$ cat src/rtl/fsfifo_sync_kit.sv
// QSPI support kit: synchronous FIFO plus level and edge two-flop synchronizers.
// FIFO read data one cycle after an accepted read; synchronizers two edges in to out.
// No backpressure: writes when full (without a read) and reads when empty are dropped.
// Optional FSFIFO_ERR_FLAGS_EN adds sticky ovf_o/unf_o flags.
module fsfifo_sync_kit #(
  parameter int   WIDTH = 16,
  parameter int   DEPTH = 16,
  parameter logic R     = 1'b0
) (
  input  logic                     clk_i,
  input  logic                     reset_i,
  input  logic                     wr_i,
  input  logic [WIDTH-1:0]         wr_data_i,
  input  logic                     rd_i,
  output logic [WIDTH-1:0]         rd_data_o,
  output logic                     full_o,
  output logic                     empty_o,
  output logic [$clog2(DEPTH):0]   filled_o,
`ifdef FSFIFO_ERR_FLAGS_EN
  output logic                     ovf_o,
  output logic                     unf_o,
`endif
  input  logic                     lvl_d_i,
  output logic                     lvl_q_o,
  input  logic                     edg_d_i,
  output logic                     edg_q_o,
  output logic                     edg_pe_o,
  output logic                     edg_ne_o
);

  localparam int              AW       = $clog2(DEPTH);
  localparam logic [AW:0]     FULL_CNT = (AW+1)'(DEPTH);

  logic [WIDTH-1:0] mem [DEPTH];
  logic [AW-1:0]    wr_ptr;
  logic [AW-1:0]    rd_ptr;
  logic             rd_acc;
  logic             wr_acc;

  assign empty_o = (filled_o == '0);
  assign full_o  = (filled_o == FULL_CNT);

  // A read in the same cycle frees the slot, so a full FIFO still takes the write.
  assign rd_acc = rd_i && !empty_o;
  assign wr_acc = wr_i && (!full_o || rd_acc);

  always_ff @(posedge clk_i) begin
    if (wr_acc) mem[wr_ptr] <= wr_data_i;
  end

  always_ff @(posedge clk_i) begin
    if (reset_i) begin
      wr_ptr    <= '0;
      rd_ptr    <= '0;
      filled_o  <= '0;
      rd_data_o <= '0;
    end else begin
      if (wr_acc) wr_ptr <= wr_ptr + 1'b1;
      if (rd_acc) begin
        rd_ptr    <= rd_ptr + 1'b1;
        rd_data_o <= mem[rd_ptr];
      end
      case ({wr_acc, rd_acc})
        2'b10:   filled_o <= filled_o + 1'b1;
        2'b01:   filled_o <= filled_o - 1'b1;
        default: filled_o <= filled_o;
      endcase
    end
  end

`ifdef FSFIFO_ERR_FLAGS_EN
  always_ff @(posedge clk_i) begin
    if (reset_i) begin
      ovf_o <= 1'b0;
      unf_o <= 1'b0;
    end else begin
      if (wr_i && full_o && !rd_i) ovf_o <= 1'b1;
      if (rd_i && empty_o)         unf_o <= 1'b1;
    end
  end
`endif

  logic lvl_s1;
  logic edg_s1;
  logic edg_prev;

  always_ff @(posedge clk_i) begin
    if (reset_i) begin
      lvl_s1   <= R;
      lvl_q_o  <= R;
      edg_s1   <= 1'b0;
      edg_q_o  <= 1'b0;
      edg_prev <= 1'b0;
    end else begin
      lvl_s1   <= lvl_d_i;
      lvl_q_o  <= lvl_s1;
      edg_s1   <= edg_d_i;
      edg_q_o  <= edg_s1;
      edg_prev <= edg_q_o;
    end
  end

  assign edg_pe_o = edg_q_o & ~edg_prev;
  assign edg_ne_o = ~edg_q_o & edg_prev;

endmodule

$ cat config.mk
export PLATFORM = asap7
export DESIGN_NAME = fsfifo_sync_kit
export DESIGN_NICKNAME = d
export VERILOG_FILES = /design/src/rtl/fsfifo_sync_kit.sv
export SDC_FILE = /design/constraint.sdc
export NUM_CORES = 1
export LEC_CHECK = 0
export BUFFER_PORTS_ARGS = -buffer_cell BUFx2_ASAP7_75t_R
export CORE_MARGIN = 1
export CORE_UTILIZATION = 35
export CORNER = WC
export DETAILED_ROUTE_END_ITERATION = 7
export HOLD_SLACK_MARGIN = 15.0
export PLACE_DENSITY_LB_ADDON = 0.08
export SYNTH_ARGS = -nofsm -noshare
export SYNTH_HDL_FRONTEND = slang
export SYNTH_SLANG_ARGS = --single-unit
export TNS_END_PERCENT = 5
$ cat constraint.sdc
# times in ps, capacitances in fF
create_clock -name clk_i -period 610 [get_ports clk_i]
set_clock_uncertainty 15 [all_clocks]
set_input_delay 122 -clock clk_i [delete_from_list [all_inputs] [get_ports clk_i]]
set_output_delay 122 -clock clk_i [all_outputs]
set_load 2 [all_outputs]
# Yosys cells after proc, flatten, opt, wreduce, memory -nomap -nowiden
# Memories as Yosys holds them, arrays and structs flattened. A register that Yosys moved wholly into a read port is not among the register bits.
# Cells that the tools add are included.
[totals]
reg_bits = 18
latchBits = 0
ram_bits = 256
romBits = 0
in_bits = 22
memories = 1
[memory_table]
columns = ["name", "words", "width", "read_ports", "rd_clocked_by_memory_dff", "wr", "line", "rtl"]
rows = [
  ["mem", 16, 16, 1, 1, 1, "34", "logic [WIDTH-1:0] mem [DEPTH];"],
]
[op_classes]
add_sub_neg = 4
mul = 0
div_mod_pow = 0
order_cmp = 0
eq_ne = 3
shifts = 0
n_mux = 3
bitwise = 4
n_reduce_logical = 7
[ops]
columns = ["op", "n"]
rows = [
  ["$pmux W5 S2", 1],
  ["$add A4 B1 Y4 const B", 2],
  ["$add A5 B1 Y5 const B", 1],
  ["$eq A5 B5 Y1 const B", 1],
  ["$logic_not A5 Y1", 1],
  ["$sub A5 B1 Y5 const B", 1],
  ["$and A1 B1 Y1", 2],
  ["$eq A2 B1 Y1 const B", 1],
  ["$eq A2 B2 Y1 const B", 1],
  ["$logic_and A1 B1 Y1", 2],
  ["$logic_not A1 Y1", 2],
  ["$mux W1", 2],
  ["$not A1 Y1", 2],
  ["$reduce_bool A2 Y1", 1],
  ["$logic_or A1 B1 Y1", 1],
]

# Depth between registers and ports, before layout
# Gate-level depths: netlist (run 1).
[depth]
word_depth = 7
depth_mapped = 11

# Worst setup path before layout (run 1)
# Ideal clock, no wire load.
[synth_timing]
kind = "reg2reg"
startpoint = "reg filled_o[3]"
endpoint = "reg filled_o[3]"
setup_ps = 28.1
arrival_time_ps = 545.9
t_required_ps = 566.9
path_slack_ps = 21.0
path_stages_with_launch = 12
n_path_buf = 0
period_less_slack_ps = 589.0
cell_sequence = "DFFHQNx1 > AND5x2 > OR3x1 > INVx2 > FAx1 > INVx1 > FAx1 > INVx1 > OA21x2 > AO32x1 > XNOR2x2 > AND2x2"
[synth_between]
elab_chain_cells = 7
word_cells_on_any_way = 13
[synth_lines]
columns = ["item", "line", "rtl"]
rows = [
  ["start: declaration", "18", "output logic [$clog2(DEPTH):0] filled_o,"],
  ["start signal: assignment", "64", "2'b10: filled_o <= filled_o + 1'b1;"],
  ["start signal: assignment", "65", "2'b01: filled_o <= filled_o - 1'b1;"],
  ["start signal: assignment", "66", "default: filled_o <= filled_o;"],
  ["$logic_not A5 Y1 *", "40", "assign empty_o = (filled_o == '0);"],
  ["net empty_o", "17", "output logic empty_o,"],
  ["$logic_not A1 Y1 *", "44", "assign rd_acc = rd_i && !empty_o;"],
  ["$logic_and A1 B1 Y1 *", "44", ""],
  ["$logic_or A1 B1 Y1", "45", "assign wr_acc = wr_i && (!full_o || rd_acc);"],
  ["$logic_and A1 B1 Y1", "45", ""],
  ["$eq A2 B1 Y1 or $eq A2 B2 Y1 (tied branches)", "63", "case ({wr_acc, rd_acc})"],
  ["$pmux W5 S2 or $reduce_bool A2 Y1 (tied branches)", "n/a", ""],
]
# Mark *: on every way through the listed nets, which the timed path passes. The rest lies on a longest branch.
# A chain may end at the register's enable or synchronous reset.

# Worst setup path after layout (run 1)
[layout_timing]
startpoint = "reg filled_o[1]"
endpoint = "reg filled_o[3]"
[layout_between]
elab_chain_cells = 7
word_cells_on_any_way = 13
[layout_lines]
columns = ["item", "line"]
rows = [
  ["$logic_not A5 Y1", "40"],
  ["$logic_not A1 Y1", "44"],
  ["$logic_and A1 B1 Y1", "44"],
  ["$logic_or A1 B1 Y1", "45"],
  ["$logic_and A1 B1 Y1", "45"],
  ["$eq A2 B1 Y1 or $eq A2 B2 Y1 (tied branches)", "63"],
  ["$pmux W5 S2 or $reduce_bool A2 Y1 (tied branches)", "n/a"],
]
# Several ways; a longest one is shown, not always the timed one.

==> flow_summary.json, run 1 <==
{
  "outcome": "finished clean",
  "cts.repair.resized": 0,
  "max-vdd-ir-drop_uv": 1792,
  "power.density_nw_per_um2": 7054,
  "tns_ps": 0,
  "grt_first_pass_wirelength_mm": 6.361,
  "netlist_area_sq_um": 196.1,
  "finalMaxSlewViolations": 0,
  "hold_violations": 0,
  "period_share_pct": 96.16,
  "switching_share_pct": 29.38,
  "reg2reg_slack_ps": 23,
  "cts_root_buffer": "BUFx8",
  "async_reset_ff_share_pct": 0,
  "start_util_pct": 35.37,
  "leakage_nw": 2499,
  "clock_sinks": 290,
  "worst_slack_ps": 23.41,
  "cts.path.max_buffers": 3,
  "start_kind": "flop",
  "grt_pass1_vias": 10854,
  "portBuffers": 48,
  "synth-seq-cells": 290,
  "drcViolationCount": 0,
  "final_cell_count_no_fill": 1673,
  "final_nets": 1512,
  "core_sq_um": 554.3,
  "fillCellCount": 2684,
  "p_seq_share_pct": 45.7,
  "row_count": 87,
  "post-place-cells": 1638,
  "cp.arrival_ps": 681,
  "clock_latency_ps": 127,
  "clkTransAtPathRegs_ps": 21,
  "placement.cell_area_sq_um": 196.0,
  "synth_nets": 1533,
  "syn_to_final_growth_pct": 3.755,
  "crit_required_ps": 704,
  "yosysWarnings": 1,
  "end_kind": "flop",
  "worstMarginPinSlew_ps": 251.7,
  "clock.fmax_ghz": 1.705,
  "cts-hold-fix-buffers": 3,
  "postLayoutCoreUtil_pct": 36.70,
  "p_sw_mw": 0.4217,
  "cts_tree": "built",
  "place_congestion": 0.5285,
  "cts_setup_buffers": 0,
  "wl_mm": 4.313,
  "slowest_delay_ps": 97,
  "ios": 49,
  "drtIter0Drc": 278,
  "hold_path.class": "in2reg",
  "vias_per_cell": 7.479,
  "finalSetupViolCount": 0,
  "drive_above_1_share_pct": 37.02,
  "grt.total_usage_pct": 7.685,
  "clkPwrFrac_pct": 23.9,
  "synth_area_per_cell_sq_um": 0.1299,
  "grt-ovfl-total": 0,
  "htree_levels": 1,
  "drt_first_pass_iters": 3,
  "synth-seq-area-share_pct": 43.13,
  "crit_path_top_delay_cell": "DFFHQNx1",
  "multiInputGateArea_sq_um": 91.33,
  "ff_latch_area_sq_um": 84.61,
  "maxSlewHeadroom_pct": 21.36,
  "min_period_ps": 586.6,
  "final_area_sq_um": 203.4,
  "hpwl_mm": 2.607,
  "synth_ff_type": "DFFHQNx1",
  "synth_cell_types": 32,
  "cts_made_buffers": 19,
  "combPwrFrac_pct": 30.5,
  "syn_inst": 1509,
  "p_int_mw": 1.011,
  "diodes": 0,
  "pre_cts_ws_ps": 22.13,
  "vias": 12512,
  "fp.dieH_um": 25.67,
  "dieArea_sq_um": 658.9,
  "grt_max_degree": 58,
  "die_w_um": 25.67,
  "rsz0062_at_grt": "false",
  "antenna_left": 0,
  "drv_cap": 0,
  "wire_per_inst_um": 2.578,
  "criticalPathCategory": "reg2reg",
  "path_max_fanout": 5,
  "cp_cell_sequence": "AND5x2 > OR3x1 > INVx2 > FAx1 > INVx1 > FAx1 > INVx1 > OA21x2 > AO32x1 > XNOR2x2 > AND2x2"
}
-- layout by cell type, fill, tap and decap left out, drive strengths merged, types with 8 or more instances in the layout --
master and n:
AND2 10, AND3 8, AO21 64, BUF 125
DFFHQN 290, INV 167, NAND2 345, NOR2 53
OA21 210, OA211 144, OA33 32, OR3 16
OR4 8
-- per-layer routing --
layer | global-route usage [%] | vias to the layer above | wire length [um]
M1 | - | 4937 | -
M2 | 19.34 | 7177 | 2020
M3 | 15.06 | 333 | 2002
M4 | 1.367 | 65 | 170
M5 | 1.580 | 0 | 119
M6 | 0 | 0 | 0
M7 | 0 | - | 0
-- cells by family after synthesis --
kind of cell / share of synthesized area, %
xor gates and xnor gates: 0.4907
adders and majority gates: 0.2082
buffers and inverters: 10.30
DFF: 43.13
and+or+nand+nor: 20.66
AOI/OAI and AO/OA: 25.22
-- final timing paths --
| kind | depth (start not counted) | endpoint | from |
|---|---|---|---|
| hold reg to reg | 1 | edg_q_o$_SDFF_PP0_ | edg_s1$_SDFF_PP0_ |
| setup reg to reg | 11 | filled_o[3]$_SDFFE_PP0P_ | filled_o[1]$_SDFFE_PP0P_ |
| hold / removal | 3 | lvl_s1$_SDFF_PP0_ | lvl_d_i |
| setup / recovery | 11 | filled_o[3]$_SDFFE_PP0P_ | filled_o[1]$_SDFFE_PP0P_ |
-- worst max-delay path, delay by kind of cell (launching register included) --
kind / cells / cell delay (ps)
flops: 1 / 97
simple gates: 3 / 153
buf+inv: 3 / 87
fa+ha+maj: 2 / 99
xor+xnor: 1 / 43
compound gates: 2 / 76
-- registers in the layout (all words and copies together) (netlist names) --
signal	count
lvl_q_o	1
mem	256
edg_s1	1
filled_o	5
edg_prev	1
wr_ptr	4
lvl_s1	1
rd_data_o	16
edg_q_o	1
rd_ptr	4
-- metrics by stage --
| step | total power, mW | hold slack [ps] |
|---|---|---|
| 2_1_floorplan | 1.077 | 56.31 |
| 3_3_place_gp | 1.109 | 56.75 |
| 5_1_grt | 1.487 | 28.25 |
| 3_5_place_dp | 1.108 | 57.72 |
| 4_1_cts | 1.447 | 28.68 |
| 6_report | 1.435 | 37.64 |
-- synth_stat cells, types with 2 or more instances --
cell | instances | area, sq um
OA21x2 | 210 | 21.43
BUFx2 | 87 | 6.342
AO21x1 | 64 | 5.599
BUFx3 | 31 | 2.712
NOR3x2 | 2 | 0.5832
BUFx6f | 10 | 1.458
OR3x1 | 10 | 0.8748
OA33x2 | 32 | 4.666
OR4x1 | 6 | 0.6124
AND4x1 | 2 | 0.2041
INVx2 | 2 | 0.1166
BUFx12f | 9 | 2.362
FAx1 | 2 | 0.4082
AND2x2 | 10 | 0.8748
OA211x2 | 144 | 16.80
OR2x2 | 6 | 0.5249
XNOR2x2 | 6 | 0.9623
NOR2x1 | 53 | 4.636
INVx1 | 162 | 7.086
OR4x2 | 2 | 0.2333
OAI21x1 | 4 | 0.4666
AND3x1 | 7 | 0.6124
OR3x2 | 6 | 0.6124
NAND2x1 | 345 | 30.18
DFFHQNx1 | 290 | 84.56
-- power groups by stage --
stage	logic, mW	registers, mW	clock network, mW
after CTS	0.440	0.656	0.351
after floorplan	0.413	0.663	0
after detailed placement	0.438	0.670	0
after global placement	0.438	0.670	0
after global routing	0.462	0.661	0.364
final	0.437	0.655	0.343
-- cell type report --
class	instances	area share, %
sequential	290	41.59
clock buffer	29	3.447
tap	174	2.494
inverter	164	3.547
clock inverter	3	0.1075
multi-input combinational	917	44.89
timing repair buffer	96	3.927
No activity file was read; power rests on OpenSTA's default activity.
==> inputs of run 2 (changes only) <==
Settings changed: GPL_TIMING_DRIVEN from default to 0.
==> run 2 against run 1 <==
  * Via count increased by 11%
  * Power increased by 5.9%
  * Register-to-register slack improved by 9 ps
  * Global-route usage increased by 2.3 points
  * Clock-buffer cell count increased by 2
  * Sequential power about the same
  * Design area increased by 4.4%
  * Combinational power increased by 19%
  * Sequential share of layout area decreased by 1.8 points
  * Non-clock buffer count increased by 97
  * Fmax increased by 1.5%
  * Largest power group unchanged
==> flow_summary.json, run 2 (synthesis results as in run 1) <==
{
  "worst_slack_ps": 31.97,
  "fillCellCount": 2721,
  "grt.total_usage_pct": 10.01,
  "clock.fmax_ghz": 1.730,
  "wl_m4_um": 396,
  "clkPwrFrac_pct": 22.6,
  "finalMaxSlewViolations": 0,
  "core_sq_um": 554.3,
  "cts.repair.resized": 0,
  "leakage_nw": 2698,
  "path_max_fanout": 5,
  "slowest_delay_ps": 99,
  "hold_violations": 0,
  "antenna_left": 0,
  "place_congestion": 0.6956,
  "end_kind": "flop",
  "clock_latency_ps": 127,
  "drtIter0Drc": 344,
  "layout_common_cells": "NAND2x1, DFFHQNx1, OA21x2",
  "vias": 13852,
  "dieArea_sq_um": 658.9,
  "min_period_ps": 578.0,
  "period_share_pct": 94.76,
  "post-place-cells": 1730,
  "switching_share_pct": 30.58,
  "row_count": 87,
  "drcViolationCount": 0,
  "start_kind": "flop",
  "rsz0062_at_grt": "false",
  "top_register": "mem",
  "htree_levels": 1,
  "diodes": 0,
  "final_cell_count_no_fill": 1771,
  "wl_m3_mm": 2.438,
  "grt-ovfl-total": 0,
  "die_w_um": 25.67,
  "outcome": "finished clean",
  "p_int_mw": 1.052,
  "grt_first_pass_wirelength_mm": 7.872,
  "wire_per_inst_um": 3.202,
  "criticalPathCategory": "reg2reg",
  "final_nets": 1609,
  "hpwl_mm": 4.149,
  "hold_slack_ps": 36.19,
  "cts_tree": "built",
  "portBuffers": 47,
  "finalSetupViolCount": 0,
  "largest_reg_flops": 256,
  "power.density_nw_per_um2": 7159,
  "clkTransAtPathRegs_ps": 24,
  "maxSlewHeadroom_pct": 59.67,
  "crit_path_top_delay_cell": "DFFHQNx1",
  "clock_sinks": 290,
  "wl_m2_mm": 2.691,
  "reg_top3": "mem (256), rd_data_o (16), filled_o (5)",
  "ios": 49,
  "pre_cts_ws_ps": -20.12,
  "combPwrFrac_pct": 34.3,
  "cp.arrival_ps": 673,
  "hold_path.class": "in2reg",
  "drv_cap": 0,
  "fp.dieH_um": 25.67,
  "wl_mm": 5.670,
  "p_sw_mw": 0.4649,
  "start_util_pct": 35.37,
  "vias_per_cell": 7.822,
  "cts_root_buffer": "BUFx8",
  "p_seq_share_pct": 43.1,
  "cts.path.max_buffers": 3,
  "drt_first_pass_iters": 4,
  "grt_pass1_vias": 11591,
  "crit_required_ps": 705,
  "final_common_cell": "NAND2x1",
  "grt_max_degree": 22,
  "total_power_mw": 1.520,
  "syn_to_final_growth_pct": 8.276,
  "max-vdd-ir-drop_uv": 2089,
  "cts_made_buffers": 19,
  "postLayoutCoreUtil_pct": 38.30,
  "cp_cell_sequence": "AND5x2 > OR3x1 > INVx2 > FAx1 > INVx1 > FAx1 > INVx1 > OA21x2 > AO32x1 > XNOR2x2 > AND2x2",
  "drive_above_1_share_pct": 40.70,
  "worstMarginPinSlew_ps": 129.0
}
run 2: what timing repair did:
item / in CTS / in global routing
hold buffers: 3 / 0
hold endpoints to repair: 5 / 0
setup buffers: 0 / 5
setup endpoints to repair: 0 / 1
run 2: final timing paths:
kind | to | startpoint | cells past startpoint | slack (ps)
setup reg to reg | filled_o[3]$_SDFFE_PP0P_ | filled_o[3]$_SDFFE_PP0P_ | 11 | 32
hold / removal | mem[10][15]$_DFFE_PP_ | wr_data_i[15] | 2 | 36
hold reg to reg | lvl_q_o$_SDFF_PP0_ | lvl_s1$_SDFF_PP0_ | 1 | 58
setup / recovery | filled_o[3]$_SDFFE_PP0P_ | filled_o[3]$_SDFFE_PP0P_ | 11 | 32
run 2: power groups by stage:
stage,registers [mW],clock network (mW),logic (mW)
after floorplan,0.663,0,0.413
after global placement,0.670,0,0.514
after detailed placement,0.670,0,0.515
after CTS,0.656,0.347,0.517
after global routing,0.660,0.361,0.546
final,0.655,0.343,0.522
run 2: stage by stage:
stage | setup TNS (ps) | area, sq um
floorplan | 0 | 196.1
finish | 0 | 212.3
CTS | 0 | 211.9
global route | 0 | 212.3
global placement | -19.85 | 204.6
detailed placement | -20.12 | 204.6
run 2: worst max-delay path, delay by kind of cell (launching register included):
kind            cells  cell delay (ps)
xor+xnor            1               44
flops               1               99
simple gates        3              149
buf+inv             3               82
compound gates      2               76
fa+ha+maj           2               97
run 2: cell type report:
type	instances	area (sq um)	share of cell area (%)
timing repair buffer	55	4.010	1.888
inverter	164	7.203	3.392
clock buffer	31	6.969	3.283
sequential	290	84.56	39.83
buffer	138	12.99	6.119
tap	174	5.074	2.390
clock inverter	2	0.1750	0.08241
multi-input combinational	917	91.33	43.02
run 2: per-layer routing:
metal  share of wire [%]  track usage (%)  vias up
M6                     0                0        8
M5                   2.3            1.724        8
M1                     -                -     5132
M2                    47            27.24     7934
M7                  0.25           0.1768        -
M3                    43            17.91      685
M4                   7.0            2.027       85
==> inputs of run 3 (changes only) <==
Settings changed: CTS_BUF_LIST from default to BUFx8_ASAP7_75t_R, RECOVER_POWER from default to 50.
==> run 3 against run 2 <==
  * Utilization grew 0.20 points
  * Hold slack lost 15 ps
  * Wire length increased by 0.76%
  * Cell count increased by 1.6%
  * Clock-buffer cell count grew 15
  * Via count rose by 1.3%
  * First-iteration DRC count grew 0.29%
  * Global-route usage increased by 0.16 points
  * Sequential share of layout area is 0.20 points lower
  * Non-clock buffer count down 1
  * Register-to-register slack got worse by 9 ps
  * Largest power group unchanged
  * Highest routed layer unchanged
==> flow_summary.json, run 3 (synthesis results as in run 1) <==
{
  "drive_above_1_share_pct": 40.34,
  "finalSetupViolCount": 0,
  "clock.fmax_ghz": 1.703,
  "diodes": 0,
  "grt.total_usage_pct": 10.17,
  "reg_top3": "mem (256), rd_data_o (16), filled_o (5)",
  "row_count": 87,
  "cts.path.max_buffers": 3,
  "dieArea_sq_um": 658.9,
  "antenna_left": 0,
  "grt-ovfl-total": 0,
  "pre_cts_ws_ps": -20.12,
  "maxSlewHeadroom_pct": 61.11,
  "placement.cell_area_sq_um": 204.6,
  "largest_reg_flops": 256,
  "cts.repair.resized": 0,
  "drt_first_pass_iters": 5,
  "drcViolationCount": 0,
  "worstReg2RegStart": "filled_o[2]$_SDFFE_PP0P_",
  "layout_common_cells": "NAND2x1, DFFHQNx1, OA21x2",
  "end_kind": "flop",
  "wl_mm": 5.713,
  "hold_path.class": "in2reg",
  "place_congestion": 0.6956,
  "crit_required_ps": 692,
  "crit_top_cell": "BUFx2",
  "grt_first_pass_wirelength_mm": 7.929,
  "power.density_nw_per_um2": 7220,
  "cts_tree": "built",
  "final_area_sq_um": 213.4,
  "clock_latency_ps": 122,
  "min_period_ps": 587.3,
  "period_share_pct": 96.27,
  "final_nets": 1628,
  "cp.arrival_ps": 669,
  "outcome": "finished clean",
  "die_w_um": 25.67,
  "worst_slack_ps": 22.73,
  "rsz0062_at_grt": "false",
  "vias": 14029,
  "grt_max_degree": 11,
  "min_from": "reset_i",
  "hold_violations": 0,
  "crit_start": "filled_o[2]$_SDFFE_PP0P_",
  "path_max_fanout": 10,
  "cp_cell_sequence": "BUFx2 > AND4x1 > AND3x1 > BUFx2 > NOR3x1 > BUFx2 > NOR2x1 > AO21x1",
  "criticalPathCategory": "reg2reg",
  "finalMaxSlewViolations": 0,
  "syn_to_final_growth_pct": 8.833,
  "cts_made_buffers": 39,
  "clock_sinks": 290,
  "wl_m4_um": 440,
  "vias_per_cell": 7.794,
  "fillCellCount": 2768,
  "drtIter0Drc": 345,
  "worstMarginPinSlew_ps": 124.5,
  "clkTransAtPathRegs_ps": 21,
  "leakage_nw": 2691,
  "core_sq_um": 554.3,
  "cts_root_buffer": "BUFx8",
  "max-vdd-ir-drop_uv": 1683,
  "final_common_cell": "NAND2x1",
  "start_util_pct": 35.37,
  "hpwl_mm": 4.149,
  "top_register": "mem",
  "grt_pass1_vias": 11769,
  "portBuffers": 47,
  "drv_cap": 0,
  "ios": 49,
  "start_kind": "flop",
  "slowest_delay_ps": 92,
  "htree_levels": 2,
  "wire_per_inst_um": 3.174,
  "wl_m3_mm": 2.415,
  "crit_path_top_delay_cell": "DFFHQNx1",
  "fp.dieH_um": 25.67,
  "wl_m2_mm": 2.676
}
[run 3: metrics by stage]
step | instances | utilization [%] | setup TNS, ps | total power, mW | hold slack (ps)
final | 1800 | 38.50 | 0 | 1.541 | 20.97
after global placement | 1730 | 36.91 | -19.85 | 1.184 | 56.93
after global routing | 1800 | 38.50 | 0 | 1.591 | 15.23
after detailed placement | 1730 | 36.91 | -20.12 | 1.185 | 58.29
after CTS | 1795 | 38.53 | 0 | 1.544 | 16.90
after floorplan | 1509 | - | 0 | 1.077 | 56.31
[run 3: routing by layer]
layer  GRT usage [%]  vias up  share of wire [%]
M2             27.14     7970                 47
M1                 -     5182                  -
M6                 0        6                  0
M5             2.436        6                2.9
M3             17.87      740                 42
M4             2.386      125                7.7
M7            0.1768        -               0.25
[run 3: where the power goes]
part	switching (mW)	total, mW	internal [mW]	leakage, nW
sequential	0.0600	0.655	0.594	935
combinational	0.244	0.520	0.275	1600
clock	0.162	0.365	0.203	159
[run 3: path summary, 6_finish.rpt]
check,endpoint,slack [ps],depth (start not counted)
setup / recovery,mem[0][8]$_DFFE_PP_,23,8
hold / removal,edg_prev$_SDFF_PP0_,21,2
setup reg to reg,mem[0][8]$_DFFE_PP_,23,8
hold reg to reg,lvl_q_o$_SDFF_PP0_,55,1
[run 3: worst max-delay path, delay by kind of cell (launching register included)]
kind	cells	cell delay [ps]
and+or+nand+nor	4	227
buffers and inverters	3	193
DFF	1	92
AOI/OAI and AO/OA	1	27
[run 3: cell type report]
type	instances	area, sq um	area share, %
Buffer	138	12.83	6.012
Clock buffer	46	8.048	3.771
Clock inverter	17	0.7873	0.3689
Inverter	164	7.188	3.368
Multi-Input combinational cell	917	90.98	42.63
Sequential cell	290	84.56	39.63
Tap cell	174	5.074	2.378
Timing Repair Buffer	54	3.937	1.845
[run 3: what timing repair did]
item                                    4_1_cts  5_1_grt
setup buffers                                 0        5
endpoints found under the setup margin        0        1
endpoints found under the hold margin         2        0
hold buffers                                  2        0
